## config.mk

```make
export PLATFORM = asap7
export DESIGN_NAME = fetch_unit
export DESIGN_NICKNAME = d
export VERILOG_FILES = /design/src/rtl/fetch_unit.sv
export SDC_FILE = /design/constraint.sdc
export NUM_CORES = 1
export LEC_CHECK = 0
export ABC_CLOCK_PERIOD_IN_PS = 410
export BUFFER_PORTS_ARGS = -buffer_cell BUFx2_ASAP7_75t_R
export CAP_MARGIN = 25
export CORE_MARGIN = 2.5
export CORE_UTILIZATION = 56
export CORNER = BC
export DETAILED_ROUTE_END_ITERATION = 8
export GPL_ROUTABILITY_DRIVEN = 0
export GPL_TIMING_DRIVEN = 0
export PLACE_DENSITY_LB_ADDON = 0.25
export SLEW_MARGIN = 10
export SYNTH_ARGS = -nofsm -noshare
export SYNTH_HDL_FRONTEND = slang
export SYNTH_SLANG_ARGS = --single-unit
```

## constraint.sdc

```tcl
# times in ps, capacitances in fF
create_clock -name clk -period 410 [get_ports clk]
set_input_delay 61.5 -clock clk [delete_from_list [all_inputs] [get_ports clk]]
set_output_delay 61.5 -clock clk [all_outputs]
set_load 5 [all_outputs]
```

## src/rtl/fetch_unit.sv

```systemverilog
// fetch_unit: PC/IR stage with a one-word prefetch buffer and req/ack instruction-memory port.
// Latency: IR loads in the acked cycle with zero-wait memory; ins_out follows on the next edge.
// Backpressure: stall_out holds the control unit while an IR load waits for the fetched word.
module fetch_unit #(
  parameter logic [15:0] RESET_PC = 16'h0000
) (
  input  logic        clk,
  input  logic        rst_n,
  input  logic        il_in,
  input  logic [1:0]  ps_in,
  input  logic [15:0] ja_in,
  output logic [15:0] imem_addr_out,
  output logic        imem_req_out,
  input  logic [15:0] imem_data_in,
  input  logic        imem_ack_in,
  output logic [15:0] ins_out,
  output logic [15:0] pc_out,
  output logic        stall_out,
  output logic [15:0] icount_out
);

  // S_REQ: request in flight for pc_q; S_VALID: buf_q holds the word at pc_q;
  // S_DRAIN: request in flight for an address the PC has already left.
  typedef enum logic [1:0] {
    S_BOOT  = 2'd0,
    S_REQ   = 2'd1,
    S_VALID = 2'd2,
    S_DRAIN = 2'd3
  } state_t;

  state_t      state_q, state_d;
  logic [15:0] pc_q, pc_d;
  logic [15:0] ir_q, ir_d;
  logic [15:0] buf_q, buf_d;
  logic [15:0] req_addr_q, req_addr_d;
  logic [15:0] icount_q, icount_d;

  logic        pc_upd;
  logic        ack_in_req;
  logic        word_ready;
  logic        ir_load;
  logic [15:0] br_off;

  // A PC update always wins over an IR load issued in the same cycle.
  assign pc_upd     = (ps_in != 2'b00);
  assign ack_in_req = (state_q == S_REQ) && imem_ack_in;
  assign word_ready = (state_q == S_VALID) || ack_in_req;
  assign ir_load    = il_in && !pc_upd && word_ready;

  // Branch offset is split across the instruction word: {ir[8:6], ir[2:0]}, signed.
  assign br_off = {{10{ir_q[8]}}, ir_q[8:6], ir_q[2:0]};

  // Next PC from the control unit's select; branch is relative to the current PC.
  always_comb begin
    pc_d = pc_q;
    case (ps_in)
      2'b01:   pc_d = pc_q + 16'd1;
      2'b10:   pc_d = pc_q + br_off;
      2'b11:   pc_d = ja_in;
      default: pc_d = pc_q;
    endcase
  end

  // IR load either from the prefetch buffer or bypassed straight from the ack data.
  always_comb begin
    ir_d     = ir_q;
    icount_d = icount_q;
    if (ir_load) begin
      ir_d     = (state_q == S_VALID) ? buf_q : imem_data_in;
      icount_d = icount_q + 16'd1;
    end
  end

  // Next-state, prefetch buffer and request address. Requests always target the
  // post-update PC so a same-cycle PC change is never fetched stale.
  always_comb begin
    state_d    = state_q;
    buf_d      = buf_q;
    req_addr_d = req_addr_q;
    case (state_q)
      S_BOOT: begin
        state_d    = S_REQ;
        req_addr_d = pc_d;
      end
      S_REQ: begin
        if (imem_ack_in && !pc_upd) begin
          state_d = S_VALID;
          buf_d   = imem_data_in;
        end else if (imem_ack_in && pc_upd) begin
          // Word belongs to the old PC: drop it and ask again.
          state_d    = S_REQ;
          req_addr_d = pc_d;
        end else if (pc_upd) begin
          // Must still absorb the ack of the outstanding request.
          state_d = S_DRAIN;
        end
      end
      S_VALID: begin
        if (pc_upd) begin
          state_d    = S_REQ;
          req_addr_d = pc_d;
        end
      end
      S_DRAIN: begin
        if (imem_ack_in) begin
          state_d    = S_REQ;
          req_addr_d = pc_d;
        end
      end
      default: begin
        state_d    = S_BOOT;
        req_addr_d = pc_q;
      end
    endcase
  end

  // Outputs: request strobe from state only; stall is the one input-dependent output.
  always_comb begin
    imem_req_out = (state_q == S_REQ) || (state_q == S_DRAIN);
    stall_out    = il_in && !pc_upd && !word_ready;
  end

  // State register.
  always_ff @(posedge clk or negedge rst_n) begin
    if (!rst_n) begin
      state_q <= S_BOOT;
    end else begin
      state_q <= state_d;
    end
  end

  // Datapath registers: PC, IR, prefetch buffer, request address, load counter.
  always_ff @(posedge clk or negedge rst_n) begin
    if (!rst_n) begin
      pc_q       <= RESET_PC;
      ir_q       <= 16'h0000;
      buf_q      <= 16'h0000;
      req_addr_q <= RESET_PC;
      icount_q   <= 16'h0000;
    end else begin
      pc_q       <= pc_d;
      ir_q       <= ir_d;
      buf_q      <= buf_d;
      req_addr_q <= req_addr_d;
      icount_q   <= icount_d;
    end
  end

  assign imem_addr_out = req_addr_q;
  assign ins_out       = ir_q;
  assign pc_out        = pc_q;
  assign icount_out    = icount_q;

endmodule

```

Word-level counts from Yosys, hierarchy flattened
Cells that the tools add are included.
{"block": "totals", "register_bits": 82, "input_bits": 38, "out_inout_bits": 66, "wordCells": 48}
{"block": "op_classes", "n_addsub": 3, "eq_ne": 11, "mux": 13, "n_reduce_logical": 15}
{"cell": "2-to-1 mux 16 bit", "n": 5}
{"cell": "one-hot mux 16 bit (4 select lines)", "n": 1}
{"cell": "one-hot mux 16 bit (3 select lines)", "n": 1}
{"cell": "adder 16 x 1 -> 16 bit (second input constant)", "n": 2}
{"cell": "adder 16 bit", "n": 1}
{"cell": "2-to-1 mux 2 bit", "n": 5}
{"cell": "equality test 2 bit (second input constant)", "n": 4}
{"cell": "one-hot mux 2 bit (4 select lines)", "n": 1}
{"cell": "logical AND 1 bit", "n": 6}
{"cell": "inequality test 2 bit (second input constant)", "n": 3}
{"cell": "equality test 2 x 1 -> 1 bit (second input constant)", "n": 2}
{"cell": "inequality test 4 x 2 -> 1 bit (second input constant)", "n": 1}
{"cell": "AND reduction 4 bit", "n": 1}
{"cell": "AND reduction 3 bit", "n": 1}
{"cell": "zero test 1 bit", "n": 2}
{"cell": "zero test 2 bit", "n": 1}
{"cell": "logical OR 1 bit", "n": 2}
{"cell": "inequality test 2 x 1 -> 1 bit (second input constant)", "n": 1}
{"cell": "AND reduction 2 bit", "n": 1}
{"cell": "nonzero test 2 bit", "n": 1}

Depth between registers and ports, before layout
Gate-level depths: netlist (run 1).
{"block": "depth", "depth_word": 5, "ltp_mapped": 14, "depth_no_buf": 11}

Worst setup path before layout (run 1)
Ideal clock, no wire load.
{"block": "synth_path", "path_type": "input to register", "from": "in ps_in[0]", "to": "reg req_addr_q[14], in the netlist imem_addr_out[14]", "setup_ps": 14.9, "arrival_time_ps": 333.0, "t_required_ps": 395.1, "slack_ps": 62.0, "stages": 12, "n_path_buf": 2, "path_cell_list": "BUFx3 > INVx1 > BUFx3 > AND3x1 > FAx1 > AO21x1 > AO211x2 > AO22x1 > OR3x1 > AO32x1 > XNOR2x2 > AO221x1"}
{"block": "synth_via", "elab_chain_cells": 5, "elab_cells_between_ends": 17, "cone_classes": "eq/ne (6); mux (6); reduce/logical (5)"}
{"element": "from (decl)", "line": "10", "rtl": "input logic [1:0] ps_in,"}
{"element": "equality test 2 bit (tied with other cells)", "line": "56", "rtl": "case (ps_in)"}
{"element": "one-hot mux 16 bit (3 select lines) / zero test 1 bit (equally long branches)", "line": "56, 86"}
{"element": "2-to-1 mux 16 bit / logical AND 1 bit (equally long branches)", "line": "89, 86"}
{"element": "2-to-1 mux 16 bit / inequality test 2 bit (equally long branches)"}
{"element": "one-hot mux 16 bit (4 select lines) / AND reduction 4 bit (equally long branches)"}
{"element": "to (signal assigned)", "line": "144", "rtl": "req_addr_q <= req_addr_d;"}
{"element": "to (decl)", "line": "35", "rtl": "logic [15:0] req_addr_q, req_addr_d;"}
Parallel ways exist; a longest one is shown, timed or not. The select of a mux whose other input is x is not followed.
A chain may end at the register's enable or synchronous reset.

Worst setup path after layout (run 1)
Same ends and word-level chain as after synthesis.

==> flow_summary.toml, run 1 <==
[power_and_ir_drop]
peakVddDrop_uv = 4740
power.share.clock = 0.151
power.internal_mw = 0.745
power.density_mw_per_mm2 = 13600
p_sw_frac = 0.413
p_sw_mw = 0.525
p_seq_frac = 0.344
leakagePower_nw = 49.4
comb_power_share = 0.505

[setup_path]
r2r_slack_ps = 89
crit_path_start_kind = "input pin"
rr_endpoint = "imem_addr_out[14]"
crit_family = "compound AO/OA/AOI/OAI gates"
r2r_cells = 10
worstSetupPathType = "in -> reg"
critical_path.cell_chain = "BUFx3 -> INVx1 -> BUFx3 -> AO31x2 -> INVx1 -> FAx1 -> AO21x1 -> AO211x2 -> AO22x1 -> OR3x1 -> AO32x1 -> XNOR2x2 -> AO221x1"
cp-end-kind = "flip-flop"
arrival_ps = 358
required_ps = 443
cpMaxStageDelayCell = "OR3x1"
cpPeakStageDelay_ps = 35
regToRegStartpoint = "ins_out[1]"
critPathBufInv = 4
critPathMaxFanout = 10

[routing]
m2_length_um = 589
dr.pass1.iters = 4
avgRoutedWirePerCell_um = 2.18
wl_m4_um = 265
totalWireLength_um = 1840
viasPerCell = 7.18
drc = 0
wl_m3_um = 891
vias = 6050
antenna_left = 0
drtIter0Drc = 208

[floorplan]
io_pins = 104
die_area_um2 = 281
initial_utilization = 0.584
rows = 42
die_w_um = 16.8
coreArea_um2 = 133
die_h_um = 16.8

[synth]
synth_seq_cells = 82
synth_cells = 561
syn_avg_cell_area_um2 = 0.138
yosysSeqAreaShare = 0.401
yosysTopAreaCell = "DFFASRHQNx1"
ys_types = 41
ys_warn_count = 1
synth_top_cell_area_share = 0.401
synth_area_um2 = 77.6
synthTopCellsByArea = "DFFASRHQNx1 40%, XNOR2x2 7.0%, AO21x1 5.0%"

[clock_tree]
clk_pin_slew_worst_paths_ps = 19
cts-resized-gates = 0
clockBufferDepth = 2
cts_tree = "done"
ctsHoldBuffers = 0
numCtsBuffers = 9
cts_root_buf = "BUFx4"
post-cts-setup-buffer-count = 0
htree_num_levels = 3
clk_latency_ps = 47
clock_sinks = 82

[layout]
n_fill_cell = 714
most-common-layout-cells = "135 x BUFx2, 82 x DFFASRHQNx1, 82 x TIEHIx1, 75 x INVx1, 44 x AO21x1"
final_common_cell = "BUFx2"
nNetsFinal = 795
diodes = 0
syn_to_final_growth_pct = 20.1
drive_gt1_frac = 0.387

[timing]
fin_ws_ps = 85.6
finalSetupViolCount = 0
hold_viol_final = 0
worst_pin_slew_ps = 95.9
min_period_ps = 324
rsz0062_at_grt = "no"
report.final.slew_viol_count = 0
clock_skew_ps = 3.02
final.setup.tns_ps = 0
slew_headroom = 0.700
post-route-period-util = 0.791
fmax_mhz = 3080

[global_route]
grt_pass1_wl_um = 2860
grt_usage = 0.0782
globalRouteOverflowTotal = 0
grt_pass1_vias = 5520
grt_max_degree = 39

[placement]
place_ws_ps = 40.2
io_buffers = 101
hpwl_um = 1450

[hold_path]
hold_class = "in -> async"

[job]
cap_violations = 0

[run_status]
status = "complete, no violations"
==> per-stage QoR <==
step	utilization	hold WS [ps]	std cells	area, µm²	power (mW)
after CTS	0.701	21.4	843	93.2	1.27
final	0.701	22.0	843	93.2	1.27
after global routing	0.701	20.8	843	93.2	1.31
after detailed placement	0.689	39.5	829	91.6	1.08
after floorplan	-	38.0	642	81.1	0.947
after global placement	0.684	39.2	827	91.0	1.07
==> worst max path at each step <==
stage,startpoint,endpoint,slack (ps),depth (start not counted)
after floorplan,ps_in[0],imem_addr_out[14],62,12
after global placement,ps_in[0],imem_addr_out[14],43,13
after detailed placement,ps_in[0],imem_addr_out[14],40,13
after CTS,ps_in[0],imem_addr_out[14],90,13
after global routing,ins_out[1],imem_addr_out[14],81,10
final,ps_in[0],imem_addr_out[14],86,13
==> power groups by stage <==
stage                     combinational (mW)  clock [mW]  sequential [mW]
after detailed placement               0.641           0            0.444
after global placement                 0.631           0            0.443
after global routing                   0.668       0.204            0.440
final                                  0.641       0.192            0.436
after CTS                              0.643       0.195            0.436
after floorplan                        0.512           0            0.434
==> layer usage <==
metal | track usage | vias up | share of wire
M3 | 0.156 | 449 | 0.48
M4 | 0.0376 | 75 | 0.14
M6 | 0 | 0 | 0
M7 | 0 | - | 0
M1 | - | 2234 | -
M5 | 0.0302 | 0 | 0.051
M2 | 0.158 | 3292 | 0.32
==> cell type report <==
| class | instances | area, µm² | share of cell area |
|---|---|---|---|
| Buffer | 40 | 3.06 | 0.0329 |
| Sequential cell | 82 | 31.1 | 0.334 |
| Timing Repair Buffer | 103 | 8.00 | 0.0859 |
| Tap cell | 84 | 2.45 | 0.0263 |
| Clock buffer | 11 | 1.33 | 0.0142 |
| Inverter | 76 | 3.35 | 0.0360 |
| Clock inverter | 3 | 0.277 | 0.00297 |
| Tie cell | 82 | 3.59 | 0.0385 |
| Multi-Input combinational cell | 362 | 40.1 | 0.430 |
==> logic make-up (layout without fill, tap and decap cells) <==
family          after synthesis  after routing  share of synthesized area
other cells                   1             82                   0.000564
compound gates              163            163                      0.247
simple gates                163            163                      0.194
xor+xnor                     35             35                     0.0725
buf+inv                     116            233                     0.0827
flops                        82             82                      0.401
fa+ha+maj                     1              1                    0.00263
==> state kept, by name (all words and copies together), names as in the netlist <==
| register | cells |
|---|---|
| pc_out | 16 |
| icount_out | 16 |
| imem_addr_out | 16 |
| state_q | 2 |
| ins_out | 16 |
| buf_q | 16 |
==> cell usage after synthesis <==
cell type     n
AND2x2       27
AND2x4        1
AND3x1       12
AND3x2        1
AND4x1        8
AND5x1        4
AO211x2       3
AO21x1       44
AO221x1      13
AO222x2       1
AO22x1       12
AO31x2        2
AO32x1        3
AOI211x1      2
AOI21x1      20
AOI221x1      2
AOI22x1       1
BUFx2        34
BUFx3         5
BUFx6f        1
DFFASRHQNx1  82
FAx1          1
INVx1        75
INVx3         1
NAND2x1      32
NOR2x1       25
NOR2x2        1
OA211x2      24
OA21x2       24
OA222x2       1
OA22x2        3
OA31x2        1
OAI21x1       5
OAI22x1       2
OR2x2        13
OR3x1        20
OR4x1        11
OR5x1         8
TIEHIx1       1
XNOR2x1       1
XNOR2x2      34
Power figures use the tool's default switching activity.
==> run 2: changes to the inputs <==
Settings changed: ABC_CLOCK_PERIOD_IN_PS 410 to 295, CORE_UTILIZATION 56 to 52.
Clock period 410 ps to 295 ps, I/O delays scaled along.
==> run 2 against run 1 <==
Compared with the run above: clock skew is 0.39 ps higher; count of clock-buffer cells in the layout is 2 higher; sequential cell count stayed put; sequential share of layout area is 0.44 points lower; register-to-register slack worse by 80 ps; critical path type is now reg -> reg; largest cell class unchanged.
==> flow_summary.toml, run 2 (synthesis results as in run 1) <==
[global_route]
grt_max_degree = 38
grt_pass1_vias = 5602
grt_usage = 0.0757
grt_pass1_wl_um = 2900
globalRouteOverflowTotal = 0

[setup_path]
cp-end-kind = "flip-flop"
critical_path.cell_chain = "INVx1 -> AND3x1 -> FAx1 -> AO21x1 -> AO211x2 -> AO22x2 -> OR3x2 -> AO32x1 -> XNOR2x2 -> AO221x1"
r2r_cells = 10
critPathBufInv = 1
cp.depth = 10
cpMaxStageDelayCell = "DFFASRHQNx1"
required_ps = 330
crit_family = "compound AO/OA/AOI/OAI gates"
arrival_ps = 321
cpPeakStageDelay_ps = 53
worstSetupPathType = "reg -> reg"
crit_path_start_kind = "flip-flop"
critPathMaxFanout = 6

[clock_tree]
clockBufferDepth = 2
clk_latency_ps = 49
clock_sinks = 82
clk_pin_slew_worst_paths_ps = 20
htree_num_levels = 3
cts_tree = "done"
cts_root_buf = "BUFx4"
cts-resized-gates = 0
numCtsBuffers = 9

[layout]
final_util = 0.654
drive_gt1_frac = 0.397
most-common-layout-cells = "134 x BUFx2, 82 x DFFASRHQNx1, 82 x TIEHIx1, 73 x INVx1, 44 x AO21x1"
design_area_um2 = 94.4
multi_input_area_um2 = 40.1
n_fill_cell = 752
syn_to_final_growth_pct = 21.7
final_common_cell = "BUFx2"
diodes = 0
area.sequential_um2 = 31.1
nNetsFinal = 799

[floorplan]
coreArea_um2 = 144
die_area_um2 = 296
rows = 44
io_pins = 104
die_w_um = 17.2
initial_utilization = 0.538
die_h_um = 17.2

[routing]
antenna_left = 0
viasPerCell = 7.20
avgRoutedWirePerCell_um = 2.22
drtIter0Drc = 189
drc = 0
highest_layer = "M5"
dr.pass1.iters = 4
wl_m4_um = 251
wl_m3_um = 920
totalWireLength_um = 1890
m2_length_um = 617
vias = 6133

[timing]
final.setup.tns_ps = 0
report.final.slew_viol_count = 0
min_period_ps = 286
fmax_mhz = 3500
worst_pin_slew_ps = 68.1
clock_skew_ps = 3.41
slew_headroom = 0.787
finalSetupViolCount = 0
hold_viol_final = 0
rsz0062_at_grt = "no"
post-route-period-util = 0.970

[placement]
hpwl_um = 1480
io_buffers = 101
placed_cell_area_um2 = 92.1

[power_and_ir_drop]
peakVddDrop_uv = 4410
power.density_mw_per_mm2 = 19300
leakagePower_nw = 50.6

[hold_path]
hold_path_depth = 2
hold_class = "in -> reg"

[run_status]
status = "complete, no violations"

[job]
cap_violations = 0
==> run 2: changes by cell type in the layout (fill, tap and decap cells not counted), sizes merged <==
cell,change
BUF,+6
INV,-1
==> run 2: timing repair <==
item                                   CTS  global route
setup buffers                            2             1
pin swaps                                1             0
setup endpoints to repair                7             2
gates cloned                             0             0
endpoints found under the hold margin    0             1
hold buffers                             0             1
==> run 2: area by class of cell <==
cell class                      instances  area share
Tap cell                               88      0.0272
Inverter                               76      0.0363
Clock inverter                          2     0.00201
Tie cell                               82      0.0380
Timing Repair Buffer                  107      0.0883
Clock buffer                           13      0.0190
Sequential cell                        82       0.329
Buffer                                 40      0.0358
Multi-Input combinational cell        362       0.424
==> run 2: path summary, 6_finish.rpt <==
kind / startpoint / end / slack, ps
max reg2reg: ins_out[1] / imem_addr_out[14] / 9
min: imem_data_in[4] / buf_q[4] / 8
min reg2reg: ins_out[12] / ins_out[12] / 40
max: ins_out[1] / imem_addr_out[14] / 9
min in group asynchronous: rst_n / imem_addr_out[10] / 12
max in group asynchronous: rst_n / ins_out[5] / 222
==> run 2: layer usage <==
| layer | vias to the layer above | GRT usage |
|---|---|---|
| M1 | 2243 | - |
| M2 | 3329 | 0.148 |
| M3 | 468 | 0.152 |
| M4 | 93 | 0.0375 |
| M5 | 0 | 0.0310 |
| M6 | 0 | 0 |
| M7 | - | 0 |
==> run 2: metrics by stage <==
step	worst slack, ps	hold slack [ps]	total power, mW	std cells
6_report	8.98	7.79	1.82	852
3_3_place_gp	-25.0	39.3	1.50	831
5_1_grt	2.79	4.52	1.88	852
3_5_place_dp	-27.4	39.5	1.52	833
2_1_floorplan	-9.55	27.3	1.32	642
4_1_cts	7.07	0.127	1.82	850
==> run 2: power breakdown <==
group          switching [mW]  internal (mW)  leakage [nW]  total, mW
combinational           0.497          0.407          39.3      0.904
clock                   0.148          0.161          1.67      0.309
sequential             0.0882          0.519          9.58      0.607
total                   0.733           1.09          50.6       1.82
==> run 3: changes to the inputs <==
Settings changed: CORE_MARGIN 2.5 to 0.75.
==> run 3 against run 2 <==
Compared with the run above: first-iteration DRC count fell by 12%; count of clock-buffer cells in the layout down 3; clock skew fell by 0.093 ps; register-to-register slack better by 4 ps; global-route usage is 3.6 points higher; sequential share of layout area down 0.19 points; worst setup slack better by 4.5 ps; maximum frequency is 1.6% higher; total power down 1.3%; cell area grew 0.57%; routed wire length decreased by 9.7%; critical path depth did not move; highest routed layer unchanged.
==> flow_summary.toml, run 3 (synthesis results as in run 1) <==
[layout]
n_fill_cell = 837
drive_gt1_frac = 0.397
most-common-layout-cells = "133 x BUFx2, 82 x DFFASRHQNx1, 82 x TIEHIx1, 73 x INVx1, 44 x AO21x1"
diodes = 0
fin_cells = 855
final_common_cell = "BUFx2"
final_util = 0.641
nNetsFinal = 799
multi_input_area_um2 = 40.1
design_area_um2 = 95.0
syn_to_final_growth_pct = 22.4
area.sequential_um2 = 31.1

[power_and_ir_drop]
power.density_mw_per_mm2 = 18900
peakVddDrop_uv = 4190
leakagePower_nw = 50.4
finalPower_mw = 1.80

[timing]
fin_ws_ps = 13.4
report.final.slew_viol_count = 0
final.setup.tns_ps = 0
fmax_mhz = 3550
post-route-period-util = 0.954
hold_viol_final = 0
slew_headroom = 0.674
clock_skew_ps = 3.32
min_period_ps = 282
hold-worst-slack_ps = 5.54
worst_pin_slew_ps = 104
finalSetupViolCount = 0
rsz0062_at_grt = "no"

[routing]
m2_length_um = 579
drc = 0
vias = 6142
dr.pass1.iters = 4
antenna_left = 0
viasPerCell = 7.18
avgRoutedWirePerCell_um = 2.00
totalWireLength_um = 1710
wl_m3_um = 874
wl_m4_um = 192
drtIter0Drc = 166

[floorplan]
rows = 45
die_h_um = 13.7
coreArea_um2 = 148
initial_utilization = 0.523
io_pins = 104
die_area_um2 = 188
die_w_um = 13.7

[setup_path]
critPathMaxFanout = 6
crit_path_start_kind = "flip-flop"
cpMaxStageDelayCell = "DFFASRHQNx1"
worstSetupPathType = "reg -> reg"
arrival_ps = 318
cp-end-kind = "flip-flop"
cpPeakStageDelay_ps = 50
critical_path.cell_chain = "INVx1 -> AND3x1 -> FAx1 -> AO21x1 -> AO211x2 -> AO22x2 -> OR3x2 -> AO32x1 -> XNOR2x2 -> AO221x1"
required_ps = 332

[clock_tree]
clk_pin_slew_worst_paths_ps = 21
clockBufferDepth = 2
cts_root_buf = "BUFx4"
numCtsBuffers = 9
clock_sinks = 82
clk_latency_ps = 50
htree_num_levels = 3
cts_tree = "done"
cts-resized-gates = 0
ctsHoldBuffers = 0

[placement]
place_ws_ps = -27.0
placedCellCount = 835
hpwl_um = 1310
io_buffers = 101
placed_cell_area_um2 = 92.2

[global_route]
grt_pass1_vias = 5826
globalRouteOverflowTotal = 0
grt_usage = 0.112
grt_pass1_wl_um = 2760
grt_max_degree = 32

[run_status]
status = "complete, no violations"

[hold_path]
hold_class = "in -> async"

[job]
cap_violations = 0
run 3: cell types whose count changed in the layout (fill, tap and decap cells not counted), sizes merged:
cell     previous run  this run
BUF               160       157
INV                78        79
CKINVDC             0         3
run 3: report_power, final:
part           total, mW  leakage, nW  switching, mW  internal [mW]
sequential         0.605         9.58         0.0877          0.518
combinational      0.901         39.3          0.492          0.409
clock              0.290         1.45          0.175          0.115
total               1.80         50.4          0.754           1.04
run 3: layout make-up:
type | instances | share of cell area
inverters | 76 | 0.0361
clock inverters | 6 | 0.0137
multi-input cells | 362 | 0.422
flip-flops and latches | 82 | 0.327
well taps | 90 | 0.0276
plain buffers | 40 | 0.0356
clock buffers | 10 | 0.0121
tie cells | 82 | 0.0378
repair buffers | 107 | 0.0880
run 3: routing by layer:
metal	global-route usage	up-vias	part of all wire
M7	0	-	0
M6	0	0	0
M5	0.0368	0	0.035
M4	0.0326	89	0.11
M3	0.239	501	0.51
M2	0.236	3308	0.34
M1	-	2244	-
run 3: critical path: cells and delay by family, from the launching register on:
family                     cells  cell delay (ps)
AOI/OAI and AO/OA              5              106
adders and majority gates      1               20
DFF                            1               50
xor gates and xnor gates       1               22
buffers and inverters          1               13
and+or+nand+nor                2               56
run 3: final timing paths:
path	from	endpoint	slack, ps	depth (start not counted)
max	ins_out[1]	imem_addr_out[14]	13	10
min	rst_n	imem_addr_out[11]	6	1
max reg2reg	ins_out[1]	imem_addr_out[14]	13	10
min reg2reg	ins_out[14]	ins_out[14]	40	1
max in group asynchronous	rst_n	icount_out[9]	227	2
min in group clk	imem_data_in[9]	buf_q[9]	7	2
run 3: what timing repair did:
item / CTS / global route
pin swaps: 1 / 0
setup buffers: 2 / 2
gates cloned: 0 / 0
setup endpoints to repair: 7 / 2
